## src/rtl/calc_alu_seq.sv

```systemverilog
// calc_alu_seq: multi-cycle add/sub/shift-add mul/restoring div with sequential double-dabble BCD.
// Optional: define CALC_DIV_ROUND_EN to round DIV quotients (half-up) instead of truncating.
module calc_dd_digit (
  input  logic [3:0] d,
  input  logic       cin,
  output logic [3:0] q,
  output logic       cout
);
  logic [3:0] adj;
  assign adj  = (d >= 4'd5) ? d + 4'd3 : d;
  assign q    = {adj[2:0], cin};
  assign cout = adj[3];
endmodule

module calc_alu_seq #(
  parameter  int WIDTH  = 11,
  parameter  int DIGITS = 4,
  parameter  int FRAC   = 2,
  localparam int RES_W  = 2*WIDTH
) (
  input  logic                clk_ALU,
  input  logic                rst_ALU,
  input  logic [WIDTH-1:0]    in_numb,
  input  logic [1:0]          keys,
  input  logic [3:0]          arif,
  input  logic                start,
  output logic                busy,
  output logic                done,
  output logic [RES_W-1:0]    result,
  output logic                neg,
  output logic                div0,
  output logic                ovf,
  output logic [4*DIGITS-1:0] bcd,
  output logic [2:0]          dot_pos
);
  localparam int BCD_N = (RES_W*302 + 999)/1000 + 1;
  localparam int CNT_W = $clog2(RES_W+1);

  function automatic longint unsigned pow10(input int n);
    longint unsigned p = 1;
    for (int i = 0; i < n; i++) p = p * 10;
    return p;
  endfunction

  localparam logic [RES_W-1:0] POW_F = RES_W'(pow10(FRAC));
  localparam longint unsigned  MAX_V = pow10(DIGITS) - 1;

  typedef enum logic [1:0] {IDLE, CALC, BCD, DONE} state_t;
  typedef enum logic [1:0] {OP_ADD, OP_SUB, OP_MUL, OP_DIV} op_t;

  state_t             state;
  op_t                op, op_dec;
  logic               op_ok;
  logic [WIDTH-1:0]   a_r, b_r, wb;
  logic [RES_W-1:0]   a_ext, b_ext, wa, acc, res, sh, rem_sh, rem_nx, calc_val;
  logic [CNT_W-1:0]   cnt;
  logic [4*BCD_N-1:0] dd, dd_nx;
  logic [BCD_N:0]     cy;
  logic q_bit, calc_last, div_zero, sub_neg, neg_w, div0_w, ovf_c, dd_unused;

  assign a_ext     = {{(RES_W-WIDTH){1'b0}}, a_r};
  assign b_ext     = {{(RES_W-WIDTH){1'b0}}, wb};
  assign div_zero  = (wb == '0);
  assign sub_neg   = (wa < b_ext);
  assign ovf_c     = 64'(res) > MAX_V;
  assign cy[0]     = sh[RES_W-1];
  assign dd_unused = cy[BCD_N];

  always_comb begin
    op_ok  = 1'b1;
    op_dec = OP_ADD;
    case (arif)
      4'b1110: op_dec = OP_ADD;
      4'b1101: op_dec = OP_SUB;
      4'b1011: op_dec = OP_MUL;
      4'b0111: op_dec = OP_DIV;
      default: op_ok  = 1'b0;
    endcase
  end

  // One step of the running op; calc_val is the final value on the last CALC cycle
  always_comb begin
    rem_sh    = {acc[RES_W-2:0], wa[RES_W-1]};
    q_bit     = (rem_sh >= b_ext);
    rem_nx    = q_bit ? rem_sh - b_ext : rem_sh;
    calc_val  = '0;
    calc_last = 1'b0;
    case (op)
      OP_ADD: begin calc_val = wa + b_ext; calc_last = 1'b1; end
      OP_SUB: begin calc_val = sub_neg ? b_ext - wa : wa - b_ext; calc_last = 1'b1; end
      OP_MUL: begin
        calc_val  = wb[0] ? acc + wa : acc;
        calc_last = (cnt == CNT_W'(WIDTH-1));
      end
      default: begin
        calc_val = {wa[RES_W-2:0], q_bit};
`ifdef CALC_DIV_ROUND_EN
        if ((rem_nx + rem_nx) >= b_ext) calc_val = calc_val + 1'b1;
`endif
        if (div_zero) calc_val = '0;
        calc_last = div_zero || (cnt == CNT_W'(RES_W-1));
      end
    endcase
  end

  for (genvar g = 0; g < BCD_N; g++) begin : g_dig
    calc_dd_digit u_dig (
      .d(dd[4*g +: 4]), .cin(cy[g]), .q(dd_nx[4*g +: 4]), .cout(cy[g+1])
    );
  end

  always_ff @(posedge clk_ALU or posedge rst_ALU) begin
    if (rst_ALU) begin
      state <= IDLE;  op <= OP_ADD;
      a_r <= '0; b_r <= '0; wa <= '0; wb <= '0; acc <= '0; cnt <= '0;
      res <= '0; sh <= '0; dd <= '0; neg_w <= 1'b0; div0_w <= 1'b0;
      busy <= 1'b0; done <= 1'b0; result <= '0; neg <= 1'b0;
      div0 <= 1'b0; ovf <= 1'b0; bcd <= '0; dot_pos <= '0;
    end else begin
      done <= 1'b0;
      if (keys[1]) a_r <= in_numb;
      if (keys[0]) b_r <= in_numb;
      case (state)
        IDLE: if (start && op_ok) begin
          op    <= op_dec;
          wa    <= (op_dec == OP_DIV) ? a_ext * POW_F : a_ext;
          wb    <= b_r;
          acc   <= '0;
          cnt   <= '0;
          busy  <= 1'b1;
          state <= CALC;
        end
        CALC: begin
          cnt <= cnt + 1'b1;
          case (op)
            OP_MUL: begin acc <= calc_val; wa <= wa << 1; wb <= wb >> 1; end
            OP_DIV: begin acc <= rem_nx; wa <= {wa[RES_W-2:0], q_bit}; end
            default: ;
          endcase
          if (calc_last) begin
            res    <= calc_val;
            sh     <= calc_val;
            dd     <= '0;
            cnt    <= '0;
            neg_w  <= (op == OP_SUB) && sub_neg;
            div0_w <= (op == OP_DIV) && div_zero;
            state  <= ((op == OP_DIV) && div_zero) ? DONE : BCD;
          end
        end
        BCD: begin
          dd  <= dd_nx;
          sh  <= sh << 1;
          cnt <= cnt + 1'b1;
          if (cnt == CNT_W'(RES_W-1)) state <= DONE;
        end
        DONE: begin
          result  <= res;
          neg     <= neg_w;
          div0    <= div0_w;
          ovf     <= ovf_c;
          bcd     <= ovf_c ? {DIGITS{4'h9}} : dd[4*DIGITS-1:0];
          dot_pos <= (op == OP_DIV) ? 3'(FRAC) : 3'd0;
          done    <= 1'b1;
          busy    <= 1'b0;
          state   <= IDLE;
        end
        default: state <= IDLE;
      endcase
    end
  end
endmodule

```

## config.mk

```make
export PLATFORM = ihp-sg13g2
export DESIGN_NAME = calc_alu_seq
export DESIGN_NICKNAME = d
export VERILOG_FILES = /design/src/rtl/calc_alu_seq.sv
export SDC_FILE = /design/constraint.sdc
export NUM_CORES = 1
export LEC_CHECK = 0
export BUFFER_PORTS_ARGS = -buffer_cell sg13g2_buf_2
export CAP_MARGIN = 20
export CORE_MARGIN = 25
export CORE_UTILIZATION = 57
export CTS_CLUSTER_DIAMETER = 60
export CTS_CLUSTER_SIZE = 8
export DETAILED_ROUTE_END_ITERATION = 7
export GPL_TIMING_DRIVEN = 0
export HOLD_SLACK_MARGIN = 0.06
export PLACE_DENSITY = 0.79
export SYNTH_ARGS = -nofsm -noshare
export SYNTH_HDL_FRONTEND = slang
export SYNTH_HIERARCHICAL = 1
export SYNTH_SLANG_ARGS = --single-unit
```

## constraint.sdc

```tcl
create_clock -name clk_ALU -period 3.8 [get_ports clk_ALU]
set_input_delay 0.19 -clock clk_ALU [delete_from_list [all_inputs] [get_ports clk_ALU]]
set_output_delay 0.19 -clock clk_ALU [all_outputs]
set_load 0.01 [all_outputs]
```

* Word level (Yosys, flattened, before mapping)
Index checks and enable logic that the tools add are counted.
Word-level totals: word-level logic and storage cells 129, input port bits 20, output and inout bits 46, flip-flop bits (word level) 210
Cells by class: magnitude comparators 11, eq/ne operators 18, reductions and logical operators 21, mux-type cells 43, $mul 1, add/sub/neg operators 14
Operator list (count):
- $pmux 22 s2 | 5
- $mux 22 | 7
- $pmux 22 s3 | 1
- $pmux 32 s2 | 1
- $sub 22x11->22 | 2
- $ge 4x3->1 const B | 8
- $mux 32 | 1
- $add 4x2->4 const B | 7
- $mux 4 | 7
- $add 22x11->22 | 1
- $add 22x22->22 | 1
- $ge 22x11->1 | 1
- $gt 22x14->1 const B | 1
- $lt 22x11->1 | 1
- $mux 11 | 2
- $pmux 11 s2 | 1
- $sub 11x22->22 | 1
- $mux 18 | 1
- $mul 11x5->16 const B | 1
- $mux 16 | 1
- $pmux 5 s3 | 1
- $eq 4x4->1 const B | 3
- $logic_not 11->1 | 1
- $eq 2x2->1 const B | 5
- other kinds (25) | 47

* Logic depth before layout (Yosys ltp)
Gate-level depths: netlist of the first run.
depth after elaboration 6, depth in mapped cells 18, gate-level depth less buffers 12

* Modules after synthesis
The synthesis of the first run kept the hierarchy.
By module, submodules not included:
- calc_alu_seq | area an instance 25645.4 µm², times used 1, seq. area each 9405.8 µm², cells each 1838
- calc_dd_digit | area an instance 150.6 µm², times used 4, seq. area each 0.0 µm², cells each 14

* Least setup slack after synthesis of the first run
OpenSTA, ideal clock, no wires.
path kind reg2reg, start point reg wa[1], end point reg sh[7], buffers on the path 4, data required time 3678 ps, setup time 122 ps, setup slack 1879 ps, period minus slack after synthesis 1921 ps, data arrival time 1799 ps, cell stages (with the launch flop) 17, cell sequence dfrbpq_1 > buf_16 > nor2b_2 > o21ai_1 > buf_2 > a221oi_1 > o21ai_1 > buf_4 > or3_1 > buf_4 > a221oi_1 > a21oi_1 > mux2_1 > xnor2_1 > a221oi_1 > nand2b_1 > nand2_1
Between the ends: cells in the longest elaborated chain, start to end 5, elaborated cells on any way between the ends 10, classes of those cells 4 x add/sub; 1 x order compare; 5 x mux
Ends and longest elaborated chain:
- start: declaration | line 55 | logic [RES_W-1:0] a_ext, b_ext, wa, acc, res, sh, rem_sh, rem_nx, calc_val;
- start signal: assignment | line 126 | wa <= (op_dec == OP_DIV) ? a_ext * POW_F : a_ext;
- start signal: assignment | line 136 | OP_MUL: begin acc <= calc_val; wa <= wa << 1; wb <= wb >> 1; end
- start signal: assignment | line 137 | OP_DIV: begin acc <= rem_nx; wa <= {wa[RES_W-2:0], q_bit}; end
- $add 22x22->22 (tied with other cells) | line 92 | calc_val = wb[0] ? acc + wa : acc;
- $mux 22, on equally long branches | line 92, 90
- $pmux 22 s3 (*) | line 88 | case (op)
- $mux 22 (*) | line 140 | if (calc_last) begin
- $pmux 22 s2 (*) | line 123 | case (state)
- end signal: assignment | line 142 | sh <= calc_val;
- end signal: assignment | line 152 | sh <= sh << 1;
- end: declaration | line 55
Every way passes the cells marked *; elsewhere a longest branch is shown, timed or not. The select of a mux whose other input is x is not followed. A chain may end at the register's enable or synchronous reset.

* Worst setup path in the final report of the first run
start point reg wb[5], end point reg sh[8]
Between the ends: cells in the longest elaborated chain, start to end 5, elaborated cells on any way between the ends 14, classes of those cells 3 x add/sub; 1 x order compare; 1 x eq/ne; 6 x mux; 3 x reduce/logical
Ends and longest elaborated chain:
- start: declaration | line 54 | logic [WIDTH-1:0] a_r, b_r, wb;
- start signal: assignment | line 127 | wb <= b_r;
- start signal: assignment | line 136
- $sub 22x11->22 (tied with other cells) | line 90 | OP_SUB: begin calc_val = sub_neg ? b_ext - wa : wa - b_ext; calc_last = 1'b1; end
- $mux 22 (tied with other cells) | line 90
- $pmux 22 s3 or $pmux 1 s2 (tied branches) | line 88
- $mux 22 or $ne 2x2->1 (tied branches)
- $pmux 22 s2 or $reduce_and 2->1 (tied branches)
Parallel ways exist; a longest one is shown, timed or not. The select of a mux whose other input is x is not followed.

==> insert_results.sql, run 1 <==
INSERT INTO impl_metrics (metric_group, metric, value, unit) VALUES
('setup_path', 'timing.critical_path.max_delay_family', 'buffers and inverters', ''),
('sta', 'achievable-frequency', '0.328', 'GHz'),
('global_route', 'grt_max_degree', '17', ''),
('setup_path', 'timing_worst_setup_path_type', 'flop to flop', ''),
('pwr', 'pwr-share-seq', '0.344', ''),
('setup_path', 'r2r_start', 'wb[5]', ''),
('global_route', 'grt_overflow_total', '0', ''),
('sta', 'worstMarginPinSlew', '0.439', 'ns'),
('global_route', 'grt_pass1_wl', '101000', 'µm'),
('setup_path', 'critical_path_launch_point_type', 'flop', ''),
('pwr', 'power_frac_comb', '0.491', ''),
('cells_and_area', 'layout_common_cells', '261 x sg13g2_buf_1, 242 x sg13g2_o21ai_1, 223 x sg13g2_nand2_1', ''),
('sta', 'finalCritPeriodShare', '0.802', ''),
('sta', 'timing.clock.skew', '0.0160', 'ns'),
('setup_path', 'crit_path_top_delay_cell', 'sg13g2_buf_1', ''),
('cells_and_area', 'fillerInstances', '2296', ''),
('setup_path', 'critPathCaptureType', 'flop', ''),
('clock_tree', 'clk_transition_reported_paths', '0.04', 'ns'),
('setup_path', 'arrival', '3.29', 'ns'),
('yosys', 'synth-warning-count', '7', ''),
('yosys', 'syn_avg_cell_area', '13.9', 'µm²'),
('setup_path', 'crit_chain', 'buf_4 > buf_4 > buf_1 > nor4_1 > nand3_1 > buf_1 > and2_1 > buf_1 > inv_1 > o21ai_1 > buf_2 > inv_1 > nand2_1 > buf_2 > buf_1 > buf_2 > buf_1 > buf_2 > buf_1 > o21ai_1', ''),
('cells_and_area', 'post-route-util', '0.654', ''),
('clock_tree', 'cts.repair.resized', '0', ''),
('floorplanning', 'die_y', '265', 'µm'),
('sta', 'maxSlewHeadroom', '0.825', ''),
('setup_path', 'cp_num_cells', '20', ''),
('drt', 'drt-total-wl', '67300', 'µm'),
('drt', 'metal3_wirelength', '29000', 'µm'),
('setup_path', 'max_stage_delay', '0.27', 'ns'),
('status', 'failed_checks', 'max-fanout violations', ''),
('setup_path', 'cp_data_required_time', '4.04', 'ns'),
('pwr', 'power.share.clock', '0.165', ''),
('clock_tree', 'clockRootBuffer', 'sg13g2_buf_8', ''),
('drt', 'viasPerCell', '6.98', ''),
('cells_and_area', 'syn2layout_area_growth', '12.7', '%'),
('setup_path', 'reg2regPathDepth', '20', ''),
('sta', 'fanout_violations', '1', ''),
('global_route', 'track_usage', '0.124', ''),
('clock_tree', 'insertion_delay_of_the_later_clocked_pin_in_the_worst_skew_pair', '0.38', 'ns'),
('floorplanning', 'floorplan.core_area', '0.0452', 'mm²'),
('place', 'place_ws', '0.847', 'ns'),
('cells_and_area', 'post_route_cells_drive_above_1_share', '0.117', ''),
('floorplanning', 'pin_count', '66', ''),
('pwr', 'cellLeakagePower', '1170', 'nW'),
('place', 'hpwl', '53100', 'µm'),
('place', 'routabilityCongestion', '0.513', ''),
('sta', 'slew_violations', '0', ''),
('yosys', 'netlist_instances', '1892', ''),
('status', 'status', 'finished, violations left', ''),
('pwr', 'internal_power', '7.34', 'mW'),
('cells_and_area', 'design.final.nets', '2185', ''),
('drt', 'detail-route-antenna-nets', '0', ''),
('sta', 'worst_case_setup_margin_in_the_final_layout', '0.752', 'ns'),
('cells_and_area', 'layout_commonest_cell', 'sg13g2_buf_1', ''),
('setup_path', 'critPathCapture', 'sh[8]', ''),
('floorplanning', 'die_w', '265', 'µm'),
('floorplanning', 'rows', '56', ''),
('sta', 'timing.setup.tns', '0', 'ns'),
('clock_tree', 'tritoncts_buffers', '49', ''),
('drt', 'drt_pre_antenna_iters', '5', ''),
('sta', 'timing.hold.ws', '0.0977', 'ns'),
('pwr', 'peakVddDrop', '10.8', 'mV'),
('floorplanning', 'nWellTaps', '0', ''),
('drt', 'detail_route.wirelength.metal2', '30000', 'µm'),
('job', 'max-cap-violations', '0', ''),
('global_route', 'first_global_vias', '14213', ''),
('sta', 'setup_repair_after_global_routing_missed_its_margin', 'no', ''),
('cells_and_area', 'finished_layout_cell_area', '0.0296', 'mm²'),
('setup_path', 'buf_inv_stages_crit_path', '14', ''),
('pwr', 'switching_share', '0.370', '');
## power by group through the flow
| stage | registers [mW] | clock network (mW) | logic [mW] |
|---|---|---|---|
| 2_1_floorplan | 4.01 | 0 | 4.03 |
| 3_3_place_gp | 4.04 | 0 | 5.13 |
| 3_5_place_dp | 4.02 | 0 | 5.49 |
| 4_1_cts | 4.00 | 1.92 | 5.55 |
| 5_1_grt | 4.05 | 2.00 | 6.15 |
| 6_report | 4.00 | 1.92 | 5.72 |
## worst min-delay path, cell delays in order
cell            delay, ns
sg13g2_buf_2         0.07
sg13g2_nand3_1       0.10
sg13g2_o21ai_1       0.07
## layout make-up
| type | instances | area, µm² | share of cell area |
|---|---|---|---|
| Inverter | 102 | 564 | 0.0191 |
| Timing Repair Buffer | 221 | 1830 | 0.0619 |
| Clock buffer | 49 | 1500 | 0.0509 |
| Sequential cell | 192 | 9410 | 0.318 |
| Buffer | 218 | 2470 | 0.0836 |
| Multi-Input combinational cell | 1379 | 13800 | 0.466 |
| Tie cell | 2 | 14.5 | 0.000491 |
## layer usage
layer,global-route usage,share of wire
Metal2,0.301,0.45
Metal4,0.0195,0.12
Metal3,0.190,0.43
Metal5,0,0.0045
## what timing repair did
| item | in CTS | in global routing |
|---|---|---|
| hold endpoints to repair | 22 | 0 |
| hold buffers | 13 | 0 |
| setup endpoints to repair | 0 | 0 |
## worst min-delay path by stage
stage | start | endpoint | slack (ns)
floorplan | div0_w | div0_w | 0.26
global placement | result[1] | result[1] | 0.27
detailed placement | result[2] | result[2] | 0.28
CTS | arif[0] | op[1] | 0.06
global route | arif[0] | op[1] | 0.10
finish | arif[0] | op[1] | 0.1
## sequential cells by signal, summed over array words and instances (netlist names), 11 cells and up
signal and flops:
a_r 11, acc 22, b_r 11, bcd 16
dd 16, res 22, result 22, sh 22
wa 22, wb 11
Power figures use the tool's default switching activity.
==> run 2, diff against run 1 <==
--- a/config.mk
+++ b/config.mk
@@ -8,7 +8,7 @@
 export BUFFER_PORTS_ARGS = -buffer_cell sg13g2_buf_2
 export CAP_MARGIN = 20
 export CORE_MARGIN = 25
-export CORE_UTILIZATION = 57
+export CORE_UTILIZATION = 60
 export CTS_CLUSTER_DIAMETER = 60
 export CTS_CLUSTER_SIZE = 8
 export DETAILED_ROUTE_END_ITERATION = 7
==> constraint.sdc (replaced) <==
create_clock -name clk_ALU -period 3.1 [get_ports clk_ALU]
set_input_delay 0.155 -clock clk_ALU [delete_from_list [all_inputs] [get_ports clk_ALU]]
set_output_delay 0.155 -clock clk_ALU [all_outputs]
set_load 0.01 [all_outputs]
==> run 2 against run 1 <==
The run still ends with max-fanout violations unresolved. Clock skew grew 0.0029 ns. Design area grew 0.15%. Largest cell class unchanged. Critical endpoint is now res[9]. Global-route usage grew 0.78 points. Setup slack lost 0.54 ns.
==> insert_results.sql, run 2 (synthesis results as in run 1) <==
INSERT INTO impl_metrics (metric_group, metric, value, unit) VALUES
('drt', 'drt-initial-drc-count', '1605', ''),
('setup_path', 'max_stage_delay', '0.22', 'ns'),
('floorplanning', 'pin_count', '66', ''),
('drt', 'detail-route-antenna-nets', '0', ''),
('pwr', 'switching_share', '0.369', ''),
('cells_and_area', 'layout_commonest_cell', 'sg13g2_buf_1', ''),
('drt', 'wl_metal4', '8390', 'µm'),
('clock_tree', 'tritoncts', 'built', ''),
('drt', 'viasPerCell', '7.06', ''),
('pwr', 'internal_power', '8.99', 'mW'),
('pwr', 'cellLeakagePower', '1010', 'nW'),
('floorplanning', 'die_w', '259', 'µm'),
('cells_and_area', 'post_route_cells_drive_above_1_share', '0.118', ''),
('sta', 'timing.setup.tns', '0', 'ns'),
('worst_hold_path', 'min-delay-path-class', 'input port to flop', ''),
('pwr', 'pwr-share-seq', '0.345', ''),
('sta', 'setup_repair_after_global_routing_missed_its_margin', 'no', ''),
('clock_tree', 'clk_transition_reported_paths', '0.04', 'ns'),
('floorplanning', 'die_y', '259', 'µm'),
('cells_and_area', 'design.final.nets', '2188', ''),
('setup_path', 'r2r_start', 'wb[0]', ''),
('global_route', 'grt_max_degree', '17', ''),
('drt', 'drt_pre_antenna_iters', '6', ''),
('pwr', 'power.share.clock', '0.164', ''),
('place', 'routabilityCongestion', '0.524', ''),
('setup_path', 'timing_worst_setup_path_type', 'flop to flop', ''),
('status', 'status', 'finished, violations left', ''),
('setup_path', 'timing.rr.end', 'res[9]', ''),
('global_route', 'grt_pass1_wl', '102000', 'µm'),
('sta', 'finalCritPeriodShare', '0.932', ''),
('global_route', 'initial_antenna_violation_count', '0', ''),
('worst_hold_path', 'holdPathStages', '3', ''),
('drt', 'drc', '0', ''),
('cells_and_area', 'fillerInstances', '2080', ''),
('sta', 'final.min_clock_period', '2.89', 'ns'),
('pwr', 'power.net_switching', '5.25', 'mW'),
('setup_path', 'critical_path_launch_point_type', 'flop', ''),
('worst_hold_path', 'hold-path-endpoint', 'op[1]', ''),
('setup_path', 'rrSetupSlack', '0.21', 'ns'),
('global_route', 'first_global_vias', '14297', ''),
('setup_path', 'worstSetupStartpoint', 'wb[0]', ''),
('sta', 'finalSetupViolations', '0', ''),
('clock_tree', 'cts.path.max_buffers', '3', ''),
('sta', 'worst_case_setup_margin_in_the_final_layout', '0.209', 'ns'),
('pwr', 'power_frac_comb', '0.491', ''),
('cells_and_area', 'syn2layout_area_growth', '12.9', '%'),
('cells_and_area', 'layout_common_cells', '261 x sg13g2_buf_1, 242 x sg13g2_o21ai_1, 223 x sg13g2_nand2_1', ''),
('sta', 'worstMarginPinSlew', '0.479', 'ns'),
('clock_tree', 'postCtsSetupRepairBufs', '0', ''),
('clock_tree', 'clockRootBuffer', 'sg13g2_buf_8', ''),
('cells_and_area', 'antenna_cells', '0', ''),
('global_route', 'track_usage', '0.132', ''),
('job', 'max-cap-violations', '0', ''),
('pwr', 'peakVddDrop', '9.36', 'mV'),
('sta', 'fanout_violations', '1', ''),
('sta', 'slew_violations', '0', ''),
('floorplanning', 'design.die.area', '0.0671', 'mm²'),
('drt', 'metal3_wirelength', '28200', 'µm'),
('clock_tree', 'clock_sink_count', '192', ''),
('setup_path', 'cp_data_required_time', '3.33', 'ns'),
('setup_path', 'reg2regPathDepth', '19', ''),
('setup_path', 'crit_chain', 'buf_8 > buf_1 > nor4_1 > nand3_1 > buf_1 > and2_1 > buf_1 > inv_1 > o21ai_1 > buf_2 > inv_1 > nand2_1 > buf_2 > buf_2 > buf_2 > buf_1 > buf_2 > buf_1 > o21ai_1', ''),
('status', 'failed_checks', 'max-fanout violations', ''),
('drt', 'drt-total-wl', '67600', 'µm'),
('sta', 'achievable-frequency', '0.346', 'GHz'),
('sta', 'timing.clock.skew', '0.0189', 'ns'),
('floorplanning', 'rows', '54', ''),
('sta', 'finalHoldViolations', '0', ''),
('setup_path', 'critPathCaptureType', 'flop', ''),
('clock_tree', 'insertion_delay_of_the_later_clocked_pin_in_the_worst_skew_pair', '0.38', 'ns'),
('place', 'place_ws', '0.205', 'ns'),
('setup_path', 'crit_path_top_delay_cell', 'sg13g2_buf_1', ''),
('floorplanning', 'initial_util', '0.617', ''),
('floorplanning', 'nWellTaps', '0', ''),
('pwr', 'power_per_cell_area', '481', 'mW/mm²'),
('drt', 'routed-via-count', '15299', ''),
('place', 'hpwl', '53100', 'µm'),
('worst_hold_path', 'min-delay-start', 'arif[1]', ''),
('drt', 'detail_route.wirelength.metal2', '30500', 'µm'),
('global_route', 'grt_overflow_total', '0', ''),
('drt', 'routedWlPerCell', '31.2', 'µm'),
('sta', 'maxSlewHeadroom', '0.809', ''),
('clock_tree', 'cts_htree_levels', '5', ''),
('clock_tree', 'tritoncts_buffers', '49', ''),
('setup_path', 'worstPathMaxFanout', '8', ''),
('floorplanning', 'floorplan.core_area', '0.0425', 'mm²'),
('place', 'placement.io_buffers', '60', ''),
('setup_path', 'arrival', '3.12', 'ns');
[run 2: critical path, delay by kind of cell, from the launching register on]
| kind | cells | cell delay, ns |
|---|---|---|
| buf+inv | 13 | 1.72 |
| compound gates | 2 | 0.25 |
| simple gates | 4 | 0.58 |
| flops | 1 | 0.18 |
[run 2: layout make-up]
class | instances | area (µm²) | share of cell area
Buffer | 218 | 2470 | 0.0835
Timing Repair Buffer | 224 | 1870 | 0.0632
Inverter | 102 | 566 | 0.0191
Sequential cell | 192 | 9410 | 0.318
Tie cell | 2 | 14.5 | 0.000490
Clock buffer | 49 | 1500 | 0.0508
Multi-Input combinational cell | 1379 | 13800 | 0.465
[run 2: repair_timing]
item                                   4_1_cts  5_1_grt
endpoints found under the hold margin       23        0
setup endpoints to repair                    0        1
gates resized for setup                      0        1
hold buffers                                15        0
[run 2: how the worst max path moves through the flow]
stage                      to  slack [ns]
floorplan              a_r[0]        1.08
global placement    result[1]        0.29
detailed placement      sh[9]        0.21
CTS                    res[9]        0.17
global route            sh[9]        0.09
finish                 res[9]        0.21
[run 2: power groups by stage]
| stage | clock network [mW] | logic (mW) | registers, mW |
|---|---|---|---|
| finish | 2.34 | 7.00 | 4.91 |
| global route | 2.44 | 7.55 | 4.97 |
| floorplan | 0 | 4.95 | 4.89 |
| detailed placement | 0 | 6.72 | 4.93 |
| CTS | 2.34 | 6.80 | 4.91 |
| global placement | 0 | 6.30 | 4.92 |
[run 2: per-stage QoR]
| stage | cells | area [µm²] | hold slack [ns] | util | power [mW] |
|---|---|---|---|---|---|
| floorplan | 1893 | 26200 | 0.251 | - | 9.84 |
| CTS | 2166 | 29600 | 0.0653 | 0.696 | 14.0 |
| global route | 2166 | 29600 | 0.0762 | 0.696 | 15.0 |
| detailed placement | 2102 | 27900 | 0.276 | 0.655 | 11.7 |
| global placement | 1953 | 26800 | 0.272 | 0.630 | 11.2 |
| finish | 2166 | 29600 | 0.0950 | 0.696 | 14.2 |
[run 2: per-layer routing]
metal,part of all wire,global-route usage
Metal2,0.45,0.330
Metal3,0.42,0.194
Metal4,0.12,0.0198
Metal5,0.0084,0.00114
